===== src/rtl/alp_operand_stage.sv =====
// ---------------------------------------------------------------------------
// alp_operand_stage
//
// Purpose:
//   Operand selection and staging for the ALP datapath. Two wired-OR style
//   source buses (A and B) are formed from one-hot select vectors. The chosen
//   operands are captured into a one-entry valid/ready pipeline register.
//   The stage also holds the D and Q scratch registers, which feed back into
//   the A and B muxes, and a sticky flag for select-encoding errors.
//
// Ports:
//   clk            in   rising-edge clock
//   reset_l        in   asynchronous active-low reset
//   amux_onehot_h  in   A select {RBUS, MBUS, DREG, PAD}, bit 3..0
//   bmux_onehot_h  in   B select {RBUS, QREG, SHIFTER}, bit 2..0
//   rbus_h         in   R bus source
//   mbus_h         in   M bus source
//   pad_h          in   pad source
//   shf_h          in   shifter source
//   dreg_ld_h      in   D register load strobe
//   dreg_in_h      in   D register load data
//   qreg_ld_h      in   Q register load strobe
//   qreg_in_h      in   Q register load data
//   in_valid_h     in   upstream operand valid
//   in_ready_h     out  stage can accept an operand this cycle
//   out_valid_h    out  staged operands valid
//   out_ready_h    in   downstream takes staged operands
//   a_op_h         out  staged A operand
//   b_op_h         out  staged B operand
//   dreg_h         out  D register contents
//   qreg_h         out  Q register contents
//   sel_err_h      out  sticky select-encoding error
//   err_clr_h      in   synchronous clear for sel_err_h
// ---------------------------------------------------------------------------
module alp_operand_stage #(
   parameter int unsigned WIDTH = 8
) (
   input  logic             clk,
   input  logic             reset_l,
   input  logic [3:0]       amux_onehot_h,
   input  logic [2:0]       bmux_onehot_h,
   input  logic [WIDTH-1:0] rbus_h,
   input  logic [WIDTH-1:0] mbus_h,
   input  logic [WIDTH-1:0] pad_h,
   input  logic [WIDTH-1:0] shf_h,
   input  logic             dreg_ld_h,
   input  logic             qreg_ld_h,
   input  logic [WIDTH-1:0] dreg_in_h,
   input  logic [WIDTH-1:0] qreg_in_h,
   input  logic             in_valid_h,
   output logic             in_ready_h,
   output logic             out_valid_h,
   input  logic             out_ready_h,
   output logic [WIDTH-1:0] a_op_h,
   output logic [WIDTH-1:0] b_op_h,
   output logic [WIDTH-1:0] dreg_h,
   output logic [WIDTH-1:0] qreg_h,
   output logic             sel_err_h,
   input  logic             err_clr_h
);

   // State
   logic             out_valid_q, out_valid_d;
   logic [WIDTH-1:0] a_op_q, a_op_d;
   logic [WIDTH-1:0] b_op_q, b_op_d;
   logic [WIDTH-1:0] dreg_q, dreg_d;
   logic [WIDTH-1:0] qreg_q, qreg_d;
   logic             sel_err_q, sel_err_d;

   // Combinational intermediates
   logic [WIDTH-1:0] a_mux;
   logic [WIDTH-1:0] b_mux;
   logic             amux_ok;
   logic             bmux_ok;
   logic             accept;

   // A/B operand buses. Each source is gated by its select bit and the
   // results are ORed, so zero-hot gives zero and multi-hot merges sources
   // exactly as the original wired-OR bus did. D and Q are the registered
   // (pre-edge) values, so a same-cycle load is not visible here.
   always_comb begin
      a_mux = ({WIDTH{amux_onehot_h[3]}} & rbus_h)
            | ({WIDTH{amux_onehot_h[2]}} & mbus_h)
            | ({WIDTH{amux_onehot_h[1]}} & dreg_q)
            | ({WIDTH{amux_onehot_h[0]}} & pad_h);
      b_mux = ({WIDTH{bmux_onehot_h[2]}} & rbus_h)
            | ({WIDTH{bmux_onehot_h[1]}} & qreg_q)
            | ({WIDTH{bmux_onehot_h[0]}} & shf_h);
   end

   // Exactly-one-bit-set test: nonzero and clearing the lowest set bit
   // leaves nothing.
   always_comb begin
      amux_ok = (amux_onehot_h != 4'd0)
             && ((amux_onehot_h & (amux_onehot_h - 4'd1)) == 4'd0);
      bmux_ok = (bmux_onehot_h != 3'd0)
             && ((bmux_onehot_h & (bmux_onehot_h - 3'd1)) == 3'd0);
   end

   // Handshake: the single entry is free when empty or being drained now.
   always_comb begin
      in_ready_h = ~out_valid_q | out_ready_h;
      accept     = in_valid_h & in_ready_h;
   end

   // Next-state logic
   always_comb begin
      out_valid_d = out_valid_q;
      a_op_d      = a_op_q;
      b_op_d      = b_op_q;
      dreg_d      = dreg_q;
      qreg_d      = qreg_q;
      sel_err_d   = sel_err_q;

      // Accept covers the back-to-back case: new operands replace the
      // drained ones and valid stays high.
      if (accept) begin
         out_valid_d = 1'b1;
         a_op_d      = a_mux;
         b_op_d      = b_mux;
      end else if (out_valid_q && out_ready_h) begin
         out_valid_d = 1'b0;
      end

      // D/Q loads are independent of the operand handshake.
      if (dreg_ld_h) begin
         dreg_d = dreg_in_h;
      end
      if (qreg_ld_h) begin
         qreg_d = qreg_in_h;
      end

      // Set has priority over clear so an error is never lost.
      if (accept && !(amux_ok && bmux_ok)) begin
         sel_err_d = 1'b1;
      end else if (err_clr_h) begin
         sel_err_d = 1'b0;
      end
   end

   // State register
   always_ff @(posedge clk or negedge reset_l) begin
      if (!reset_l) begin
         out_valid_q <= 1'b0;
         a_op_q      <= '0;
         b_op_q      <= '0;
         dreg_q      <= '0;
         qreg_q      <= '0;
         sel_err_q   <= 1'b0;
      end else begin
         out_valid_q <= out_valid_d;
         a_op_q      <= a_op_d;
         b_op_q      <= b_op_d;
         dreg_q      <= dreg_d;
         qreg_q      <= qreg_d;
         sel_err_q   <= sel_err_d;
      end
   end

   // Outputs
   always_comb begin
      out_valid_h = out_valid_q;
      a_op_h      = a_op_q;
      b_op_h      = b_op_q;
      dreg_h      = dreg_q;
      qreg_h      = qreg_q;
      sel_err_h   = sel_err_q;
   end

endmodule

===== config.mk =====
export PLATFORM = asap7
export DESIGN_NAME = alp_operand_stage
export DESIGN_NICKNAME = d
export VERILOG_FILES = /design/src/rtl/alp_operand_stage.sv
export SDC_FILE = /design/constraint.sdc
export NUM_CORES = 1
export LEC_CHECK = 0
export BUFFER_PORTS_ARGS = -buffer_cell BUFx2_ASAP7_75t_R
export CORE_ASPECT_RATIO = 0.75
export CORE_MARGIN = 1
export CORE_UTILIZATION = 45
export CORNER = TC
export DETAILED_ROUTE_END_ITERATION = 12
export GPL_TIMING_DRIVEN = 0
export PLACE_DENSITY = 0.77
export SLEW_MARGIN = 40
export SYNTH_ARGS = -nofsm -noshare
export SYNTH_HDL_FRONTEND = slang
export SYNTH_SLANG_ARGS = --single-unit

===== constraint.sdc =====
# times in ps, capacitances in fF
create_clock -name clk -period 410 [get_ports clk]
set_input_delay 82 -clock clk [delete_from_list [all_inputs] [get_ports clk]]
set_output_delay 82 -clock clk [all_outputs]
set_load 1 [all_outputs]

==> results of run 1 <==
[registers in the layout (all words and copies together), names as in the netlist]
signal and count:
dreg_h 8, qreg_h 8, out_valid_h 1, sel_err_h 1
a_op_h 8, b_op_h 8
[synth_stat cells (2+ instances only)]
| library cell | n |
|---|---|
| AO21x1 | 32 |
| AO221x1 | 8 |
| AO222x2 | 9 |
| AO22x1 | 8 |
| BUFx2 | 7 |
| BUFx3 | 2 |
| BUFx6f | 4 |
| DFFASRHQNx1 | 34 |
| INVx1 | 36 |
| NOR2x1 | 17 |
| OA21x2 | 16 |
[final timing paths]
path / endpoint
setup / recovery: in_ready_h
hold reg to reg: sel_err_h
setup reg to reg: b_op_h[5]
max in group asynchronous: out_valid_h
min in group asynchronous: qreg_h[6]
hold / removal: sel_err_h
[cell type report]
| cell class | instances | area share, % |
|---|---|---|
| Buffer | 14 | 4.16 |
| Clock buffer | 7 | 1.39 |
| Inverter | 36 | 4.28 |
| Multi-Input combinational cell | 99 | 29.4 |
| Sequential cell | 34 | 35.1 |
| Tap cell | 48 | 3.81 |
| Tie cell | 34 | 4.04 |
| Timing Repair Buffer | 90 | 17.8 |
[logic make-up after synthesis]
kind of cell,share of synthesized area (%)
DFF,48.0
other,0.163
and+or+nand+nor,8.09
AOI/OAI and AO/OA,31.6
xor gates and xnor gates,0.597
buffers and inverters,11.6
[routing by layer]
layer | up-vias | global-route usage (%) | routed length (um)
M1 | 855 | - | -
M2 | 1102 | 18.7 | 242
M3 | 189 | 13.3 | 251
M4 | 56 | 5.90 | 96
M5 | 0 | 4.16 | 51
M6 | 0 | 0 | 0
M7 | - | 0 | 0
[power by group through the flow]
| stage | clock network [W] | registers [W] | logic (W) |
|---|---|---|---|
| finish | 0.0000469 | 0.000102 | 0.0000790 |
| global route | 0.0000503 | 0.000103 | 0.0000833 |
| CTS | 0.0000472 | 0.000102 | 0.0000795 |
| detailed placement | 0 | 0.000105 | 0.0000793 |
| global placement | 0 | 0.000105 | 0.0000787 |
| floorplan | 0 | 0.000104 | 0.0000494 |
[metrics by stage]
stage	area, um^2	hold WS [ps]	setup WS, ps	util [%]
2_1_floorplan	28.3	54.7	183	-
3_3_place_gp	36.3	59.1	141	63.2
3_5_place_dp	36.3	59.4	141	63.2
4_1_cts	36.8	35.8	114	64.1
5_1_grt	36.8	31.9	107	64.1
6_report	36.8	36.6	116	64.1
==> summary.txt, run 1 <==
STA
  • RSZ-0062 raised after global routing: false
  • Slew Viols, Final: 0
  • Fin. Hold Viols: 0
  • F_max: roughly 3400 MHz
  • Clock skew: ~4.7 ps
  • Setup TNS Final: 0 ps
  • Slew margin rel.: between 50% and 60%
  • Setup violations, final: 0
  • Period minus WS final: around 290 ps
  • Final period utilization: a little under three quarters
  • Slew of the pin with the lowest slew margin: 151 ps

Setup path
  • Crit-path slowest cell: DFFASRHQNx1
  • Reg2reg setup slack: roughly 200 ps
  • RR Startpoint: out_valid_h
  • Req. time, crit path: 328 ps
  • Crit path max-delay family: flip-flops
  • Worst Path Buf+Inv: 3
  • Critical path data arrival time: 212 ps
  • FF-to-FF path depth: 5
  • Crit end category: primary output
  • Crit. Startpoint: out_valid_h
  • Worst setup SP type: register
  • Crit path largest cell delay: 67 ps
  • Maximum fanout along the worst path: 10
  • Levels on crit path: 4
  • CP Cell Sequence: OR2x6 -> BUFx12f -> BUFx6f -> BUFx2
  • Critical setup path kind: reg2out

Floorplanning
  • Num rows: 24
  • Die Ht: between 8 and 9 um
  • Core Area: 57.4 um^2
  • IO Count: 97
  • Die width: 10.9 um
  • Die ar.: between 90 and 100 um^2
  • Starting density of the core: about 47%

Clocking
  • TritonCTS clock tree: done
  • Clock Sinks: 34
  • Root Driver: BUFx2
  • Worst-path clk slew: 28 ps
  • Clock Latency Late Sink: ~50 ps
  • CTS H-tree lvls: 2
  • Hold_buf cts: 0
  • Clock buffer depth: 2
  • # Post-CTS Setup Buffers: 0
  • Post-CTS sizing: 0
  • CTS buffer count: 5

Synth
  • Largest cells by area after synthesis: DFFASRHQNx1 (48%), AO21x1 (10%), OA21x2 (6.1%)
  • Synth Register Bits: 34
  • Post-synth cell types: 22
  • Ys async rst share: between 90% and 100%
  • Mapped Area: 26.9 um^2
  • Most used DFF post-synth: DFFASRHQNx1
  • Synth Instances: around 180
  • Sequential share of the synthesized area: a little under half
  • Synth Area per Inst: approximately 0.15 um^2
  • Cell taking the most area after synthesis: DFFASRHQNx1
  • Synth Warn #: 1
  • Yosys top cell area share: 48.0%

Routing
  • Via density: slightly above 6
  • Via count: 2202
  • Final ANT Viol Nets: 0
  • Iter 0 DRT Violations: 105
  • DR pass1 iterations: 4
  • # DRC: 0
  • Final wirelength: approximately 640 um
  • Routed len/inst: around 1.8 um

Layout
  • Commonest cells after routing, fill and taps aside: BUFx2 (104), INVx1 (36), DFFASRHQNx1 (34), TIEHIx1 (34), AO21x1 (32)
  • Layout Cells excl Fill: around 360
  • Sequential Area: between 10 and 15 um^2
  • Diode count: 0
  • Fillcell total: 361
  • Multi-input logic area: about 11 um^2
  • Final Net Count: roughly 380
  • Synthesis-to-finish area growth: 36.9%
  • Share of layout cells above drive strength 1: between 40% and 50%
  • Commonest non-fill, non-tap cell in the layout: BUFx2

Placed design
  • PortBufs: 90
  • Placed cell count: ~360
  • Placer congestion estimate: 0.549
  • HPWL reported at the end of detailed placement: about 530 um

Power and ir drop
  • Logic pwr share: between 30% and 40%
  • Leakage Power: about 24 nW
  • Sw frac: 31.0%
  • Seq pwr share: between 40% and 50%
  • Switching power: between 0.00007 and 0.00008 W
  • Power Density: between 6000 and 7000 mW/mm^2
  • Pint: 0.000158 W
  • Total power: 0.000228 W
  • Clk network pwr share: between 20% and 30%
  • Worst vdd ir: around 0.0015 V

Hold path
  • Worst Hold Depth: 2
  • Hold_sp: err_clr_h
  • Hold Path Class: in2reg

Status
  • Status: finished clean

GRT
  • Largest net degree at the start of global routing: 35
  • Number of global-route vias before repair: 2155
  • Tot GR Track Use: between 8 and 9%
  • First-pass GRT wire length: about 1 mm
  • Grt total ovfl: 0

Run
  • Max-cap check violation count: 0
No activity file was read; power rests on OpenSTA's default activity.
==> inputs of run 2 (changes only) <==
Settings changed: ABC_AREA from default to 1, PLACE_DENSITY 0.77 to 0.75.
Clock period 410 ps to 290 ps, I/O delays scaled along.
==> run 2 against run 1 <==
Compared with the run above:
- routed wire length up 1.9%
- sequential share of layout area is 3.1 points lower
- setup slack worse by 56 ps
- clock power grew 98%
- area after synthesis increased by 13%
- die area increased by 10%
- critical endpoint unchanged
==> summary.txt, run 2 <==
Layout
  • Commonest cells after routing, fill and taps aside: BUFx2 (104), NAND2x1 (38), DFFASRHQNx1 (34), TIEHIx1 (34), INVx1 (24)
  • Diode count: 0
  • Commonest non-fill, non-tap cell in the layout: BUFx2
  • Synthesis-to-finish area growth: 33.4%
  • Utilization after layout: about three fifths
  • Share of layout cells above drive strength 1: 39.8%
  • Final Net Count: roughly 410

Synth
  • Mapped Area: approximately 30 um^2
  • Most numerous cell in the Yosys netlist: NAND2x1
  • Yosys top cell area share: 42.6%
  • Post-synth cell types: 21
  • Largest cells by area after synthesis: DFFASRHQNx1 (43%), NAND2x1 (11%), NAND2x2 (7.2%)
  • Sequential share of the synthesized area: 42.6%
  • Most used DFF post-synth: DFFASRHQNx1
  • Synth Register Bits: 34
  • Cell taking the most area after synthesis: DFFASRHQNx1
  • Xor-xnor portion of the synthesized cell area: ~1.1%
  • Synth Instances: between 200 and 250
  • Area share of fa/ha/maj cells after synthesis: 0%
  • Largest family of logic cells by synthesized area: simple AND/OR/NAND/NOR gates
  • Synth Warn #: 1
  • Area share of and/or/nand/nor cells after synthesis: 27.7%
  • List of most frequent post-synthesis cells: NAND2x1 (38), DFFASRHQNx1 (34), INVx1 (24)
  • Synth Area per Inst: approximately 0.14 um^2
  • Ys async rst share: 100%
  • Post-synthesis compound-gate area fraction: 18.0%

Clocking
  • Post-CTS sizing: 0
  • Hold_buf cts: 0
  • Clock Sinks: 34
  • Clock Latency Late Sink: 52 ps
  • Clock buffer depth: 2
  • CTS buffer count: 5
  • # Post-CTS Setup Buffers: 0
  • Root Driver: BUFx2
  • CTS H-tree lvls: 2
  • Worst-path clk slew: between 30 and 40 ps
  • TritonCTS clock tree: done

Power and ir drop
  • Power Density: 8920 mW/mm^2
  • Worst vdd ir: 0.00304 V
  • Leakage Power: around 25 nW

Setup path
  • Worst setup SP type: register
  • Crit end category: primary output
  • Reg2reg setup slack: approximately 90 ps
  • RR Startpoint: out_valid_h
  • Maximum fanout along the worst path: 3
  • Critical path data arrival time: 172 ps
  • Reg2reg end: a_op_h[3]
  • FF-to-FF path depth: 6
  • Req. time, crit path: 232 ps
  • Critical setup path kind: reg2out

Floorplanning
  • Die Ht: between 9 and 10 um
  • Core Area: 66.0 um^2
  • Num rows: 26
  • Die width: 11.5 um
  • Starting density of the core: between 40 and 50%
  • IO Count: 97
  • Die ar.: about 100 um^2

GRT
  • First-pass GRT wire length: between 1 and 1.5 mm
  • Tot GR Track Use: 7.93%
  • Grt total ovfl: 0
  • Largest net degree at the start of global routing: 35
  • Number of global-route vias before repair: around 2300

Routing
  • Final wirelength: roughly 650 um
  • Final ANT Viol Nets: 0
  • Iter 0 DRT Violations: 47
  • M4 WL: between 60 and 70 um
  • WL M3: between 200 and 300 um
  • # DRC: 0
  • Via density: about 5.7
  • Routed len/inst: 1.64 um
  • DR pass1 iterations: 2
  • Via count: 2287
  • Wire length on M2: roughly 260 um

STA
  • Clock skew: about 4.8 ps
  • Setup TNS Final: 0 ps
  • Fin. Hold Viols: 0
  • Setup violations, final: 0
  • Slew of the pin with the lowest slew margin: roughly 160 ps
  • F_max: 4340 MHz
  • Slew Viols, Final: 0
  • Slew margin rel.: between 40% and 50%
  • RSZ-0062 raised after global routing: false
  • Period minus WS final: 230 ps
  • Final period utilization: 79.4%

Hold path
  • Worst Hold Depth: 2
  • Hold_sp: dreg_in_h[6]
  • Hold Path Class: in2reg
  • End of the worst hold path: dreg_h[6]

Placed design
  • HPWL reported at the end of detailed placement: ~540 um
  • PortBufs: a little under 90
  • Placer congestion estimate: approximately 0.59

Status
  • Status: finished clean

Run
  • Max-cap check violation count: 0
## run 2: changes by cell type in the layout (fill, tap and decap cells not counted), sizes merged, moves of 2 or more
cell   delta
BUF       -2
OAI21    +16
AND4      +7
AO221     -8
NAND2    +51
AOI21     +8
NOR2      +2
AO222     -9
OA21     -16
AO21     -15
## run 2: layout make-up
cell class                      instances  area (um^2)
Fill cell                             405         25.6
Multi-Input combinational cell        135         14.2
Sequential cell                        34         12.9
Timing Repair Buffer                   87         6.34
Inverter                               35         1.71
Tap cell                               52         1.52
Tie cell                               34         1.49
Buffer                                 14         1.47
Clock buffer                            8        0.816
## run 2: worst max-delay path: stages, from the launching register on
cell and delay, ps:
DFFASRHQNx1 69, INVx3 16, NAND2x2 12, BUFx2 22
## run 2: where the power goes
| group | leakage, nW | switching (W) | internal [W] |
|---|---|---|---|
| sequential | 5.96 | 0.00000930 | 0.000132 |
| combinational | 18.5 | 0.0000684 | 0.0000574 |
| clock | 0.955 | 0.0000462 | 0.0000467 |
| total | 25.4 | 0.000124 | 0.000236 |
## run 2: routing by layer
layer | vias to the layer above | part of all wire (%) | track usage (%)
M1 | 902 | - | -
M2 | 1170 | 39 | 17.3
M3 | 149 | 40 | 13.3
M4 | 66 | 10 | 4.22
M5 | 0 | 9.5 | 4.56
M6 | 0 | 0 | 0
M7 | - | 0 | 0
## run 2: cell families after synthesis
kind of cell              count (synthesis)
and+or+nand+nor                          83
AOI/OAI and AO/OA                        50
buffers and inverters                    49
DFF                                      34
xor gates and xnor gates                  2
other                                     1
## run 2: worst max-delay path by stage
| stage | start | end | slack [ps] | cells after the start |
|---|---|---|---|---|
| floorplan | amux_onehot_h[0] | sel_err_h | 97 | 5 |
| global placement | out_ready_h | a_op_h[7] | 79 | 7 |
| detailed placement | out_ready_h | a_op_h[3] | 77 | 7 |
| CTS | out_valid_h | in_ready_h | 59 | 3 |
| global route | out_valid_h | in_ready_h | 52 | 3 |
| finish | out_valid_h | in_ready_h | 60 | 3 |
## run 2: stage by stage
| stage | hold WS, ps | std cells | power, W | setup WS, ps | cell area, um^2 |
|---|---|---|---|---|---|
| after floorplan | 36.8 | 252 | 0.000228 | 97.3 | 31.7 |
| after global placement | 70.5 | 391 | 0.000271 | 79.1 | 39.6 |
| after detailed placement | 71.2 | 391 | 0.000272 | 77.5 | 39.6 |
| after CTS | 18.4 | 399 | 0.000362 | 59.5 | 40.4 |
| after global routing | 16.1 | 399 | 0.000373 | 52.3 | 40.4 |
| final | 19.8 | 399 | 0.000360 | 59.8 | 40.4 |
==> inputs of run 3 (changes only) <==
Settings changed: ABC_AREA 1 to 0, CORE_UTILIZATION 45 to 44, PLACE_DENSITY 0.75 to 0.78.
Clock period 290 ps to 190 ps, I/O delays scaled along.
==> run 3 against run 2 <==
Compared with the run above:
- the flow now finishes with violations (negative setup slack)
- largest power group is now combinational cells
- sequential power grew 54%
- register-to-register slack lost 120 ps
- setup slack worse by 91 ps
- largest cell class is now buffers
==> summary.txt, run 3 (same netlist as run 1, synthesis figures left out) <==
Placed design
  • PortBufs: 90
  • Post-place setup slack: -11.4 ps
  • HPWL reported at the end of detailed placement: between 500 and 600 um
  • Placer congestion estimate: ~0.54

Setup path
  • Critical setup path kind: reg2out
  • Crit path max-delay family: flip-flops
  • Reg2reg setup slack: -30 ps
  • Maximum fanout along the worst path: 2
  • Crit-path slowest cell: DFFASRHQNx1
  • Critical path data arrival time: 183 ps
  • Reg2reg end: b_op_h[7]
  • Worst setup SP type: register
  • CP Cell Sequence: OR2x6 -> BUFx12f -> BUFx6f
  • Crit end category: primary output
  • Crit path largest cell delay: roughly 68 ps
  • FF-to-FF path depth: 6
  • Critical Path Sink: in_ready_h
  • RR Startpoint: out_valid_h
  • Req. time, crit path: ~150 ps
  • Crit. Startpoint: out_valid_h
  • Worst Path Buf+Inv: 2
  • Levels on crit path: 3

Clocking
  • CTS H-tree lvls: 2
  • Root Driver: BUFx2
  • CTS buffer count: 5
  • Worst-path clk slew: 28 ps
  • TritonCTS clock tree: done
  • Clock Sinks: 34
  • Clock buffer depth: 2
  • Clock Latency Late Sink: just over 50 ps

Power and ir drop
  • Switching power: 0.000164 W
  • Sw frac: around 30%
  • Pint: 0.000396 W
  • Logic pwr share: approximately two fifths
  • Leakage Power: about 31 nW
  • Clk network pwr share: 19.2%
  • Worst vdd ir: 0.00339 V
  • Power Density: approximately 13000 mW/mm^2
  • Seq pwr share: 39.1%

STA
  • Slew of the pin with the lowest slew margin: around 150 ps
  • Worst Slack Setup Final: -31.1 ps
  • Slew Viols, Final: 0
  • Clock skew: roughly 4.2 ps
  • RSZ-0062 raised after global routing: true
  • Setup violations, final: 32
  • Fin. Hold Viols: 0
  • Final period utilization: 116%
  • F_max: around 4500 MHz
  • Period minus WS final: ~220 ps
  • Slew margin rel.: between 50% and 60%

Layout
  • Commonest non-fill, non-tap cell in the layout: BUFx2
  • Diode count: 0
  • Final Net Count: ~440
  • Synthesis-to-finish area growth: 58.5%
  • Commonest cells after routing, fill and taps aside: BUFx2 (86), BUFx3 (75), INVx1 (36)
  • Share of layout cells above drive strength 1: approximately 53%
  • Sequential Area: 12.9 um^2
  • Fillcell total: around 310
  • Multi-input logic area: approximately 11 um^2
  • Utilization after layout: between 70% and 80%

GRT
  • Largest net degree at the start of global routing: 35
  • Grt total ovfl: 0
  • First-pass GRT wire length: 1.06 mm
  • Tot GR Track Use: around 9%
  • Number of global-route vias before repair: ~2300

Routing
  • DR pass1 iterations: 4
  • Routed len/inst: around 1.7 um
  • Final wirelength: 716 um
  • Via density: approximately 5.8
  • Final ANT Viol Nets: 0
  • # DRC: 0
  • Via count: 2440
  • Iter 0 DRT Violations: 52

Floorplanning
  • Num rows: 24
  • Die ar.: about 97 um^2
  • Die width: 11.0 um
  • Starting density of the core: a little under half
  • Die Ht: ~9 um
  • Core Area: about 58 um^2
  • IO Count: 97

Hold path
  • Hold Path Class: in2reg

Status
  • Failing checks: negative setup slack
  • Status: finished with violations

Run
  • Max-cap check violation count: 0
## run 3: cell count changes in the layout (fill, tap and decap cells not counted), moves of 9 or more
cell / change
AO21x1: +15
AO222x2: +9
OAI21x1: -16
INVx1: +12
BUFx3: +75
INVx2: -10
NAND2x2: -14
OA21x2: +16
NAND2x1: -37
BUFx2: -18
## run 3: layout make-up
| type | instances | area share [%] |
|---|---|---|
| buffer | 13 | 3.25 |
| inverter | 36 | 3.70 |
| sequential | 34 | 30.3 |
| multi-input combinational | 99 | 25.4 |
| tie | 34 | 3.49 |
| timing repair buffer | 151 | 29.3 |
| clock buffer | 6 | 1.27 |
| tap | 48 | 3.29 |
## run 3: worst min-delay path by stage
stage	start	to	cells after the start	slack (ps)
final	dreg_in_h[3]	dreg_h[3]	2	4
after global routing	dreg_in_h[6]	dreg_h[6]	2	0.1
after CTS	qreg_in_h[4]	qreg_h[4]	2	1
after detailed placement	err_clr_h	sel_err_h	2	50
after global placement	err_clr_h	sel_err_h	2	50
after floorplan	reset_l	a_op_h[0]	0	17
## run 3: power by group through the flow
stage / combinational [W] / sequential [W] / clock (W)
finish: 0.000233 / 0.000219 / 0.000107
global route: 0.000244 / 0.000220 / 0.000114
CTS: 0.000206 / 0.000219 / 0.000109
detailed placement: 0.000171 / 0.000227 / 0
global placement: 0.000170 / 0.000226 / 0
floorplan: 0.000107 / 0.000225 / 0
## run 3: what timing repair did
item,4_1_cts,5_1_grt
resized for setup,24,14
endpoints found under the setup margin,27,47
setup buffers,32,18
pin swaps,2,2
hold buffers,1,10
hold endpoints to repair,1,10
cloned,1,0
## run 3: per-layer routing
| layer | up-vias | wire length, um | GRT usage (%) |
|---|---|---|---|
| M1 | 974 | - | - |
| M3 | 181 | 312 | 15.4 |
| M2 | 1229 | 252 | 17.8 |
| M4 | 56 | 95 | 5.94 |
| M5 | 0 | 55 | 4.72 |
| M7 | - | 0 | 0 |
| M6 | 0 | 0 | 0 |
## run 3: stage by stage
stage                     power, W  hold WS [ps]  std cells  cell area, um^2  setup TNS (ps)
after floorplan           0.000331          16.8        217             28.3           -15.9
after global placement    0.000396          49.6        355             36.3           -86.9
after detailed placement  0.000398          49.9        355             36.3           -99.7
after CTS                 0.000534          1.25        394             40.2            -481
after global routing      0.000578         0.105        421             42.6            -688
final                     0.000560          3.50        421             42.6            -486
## run 3: worst register-to-register path, stage by stage (launching register included)
cell and delay (ps):
DFFASRHQNx1 68, OR2x6 33, BUFx3 21, BUFx12f 19, NAND2x2 18, BUFx6f 23
OA21x2 22
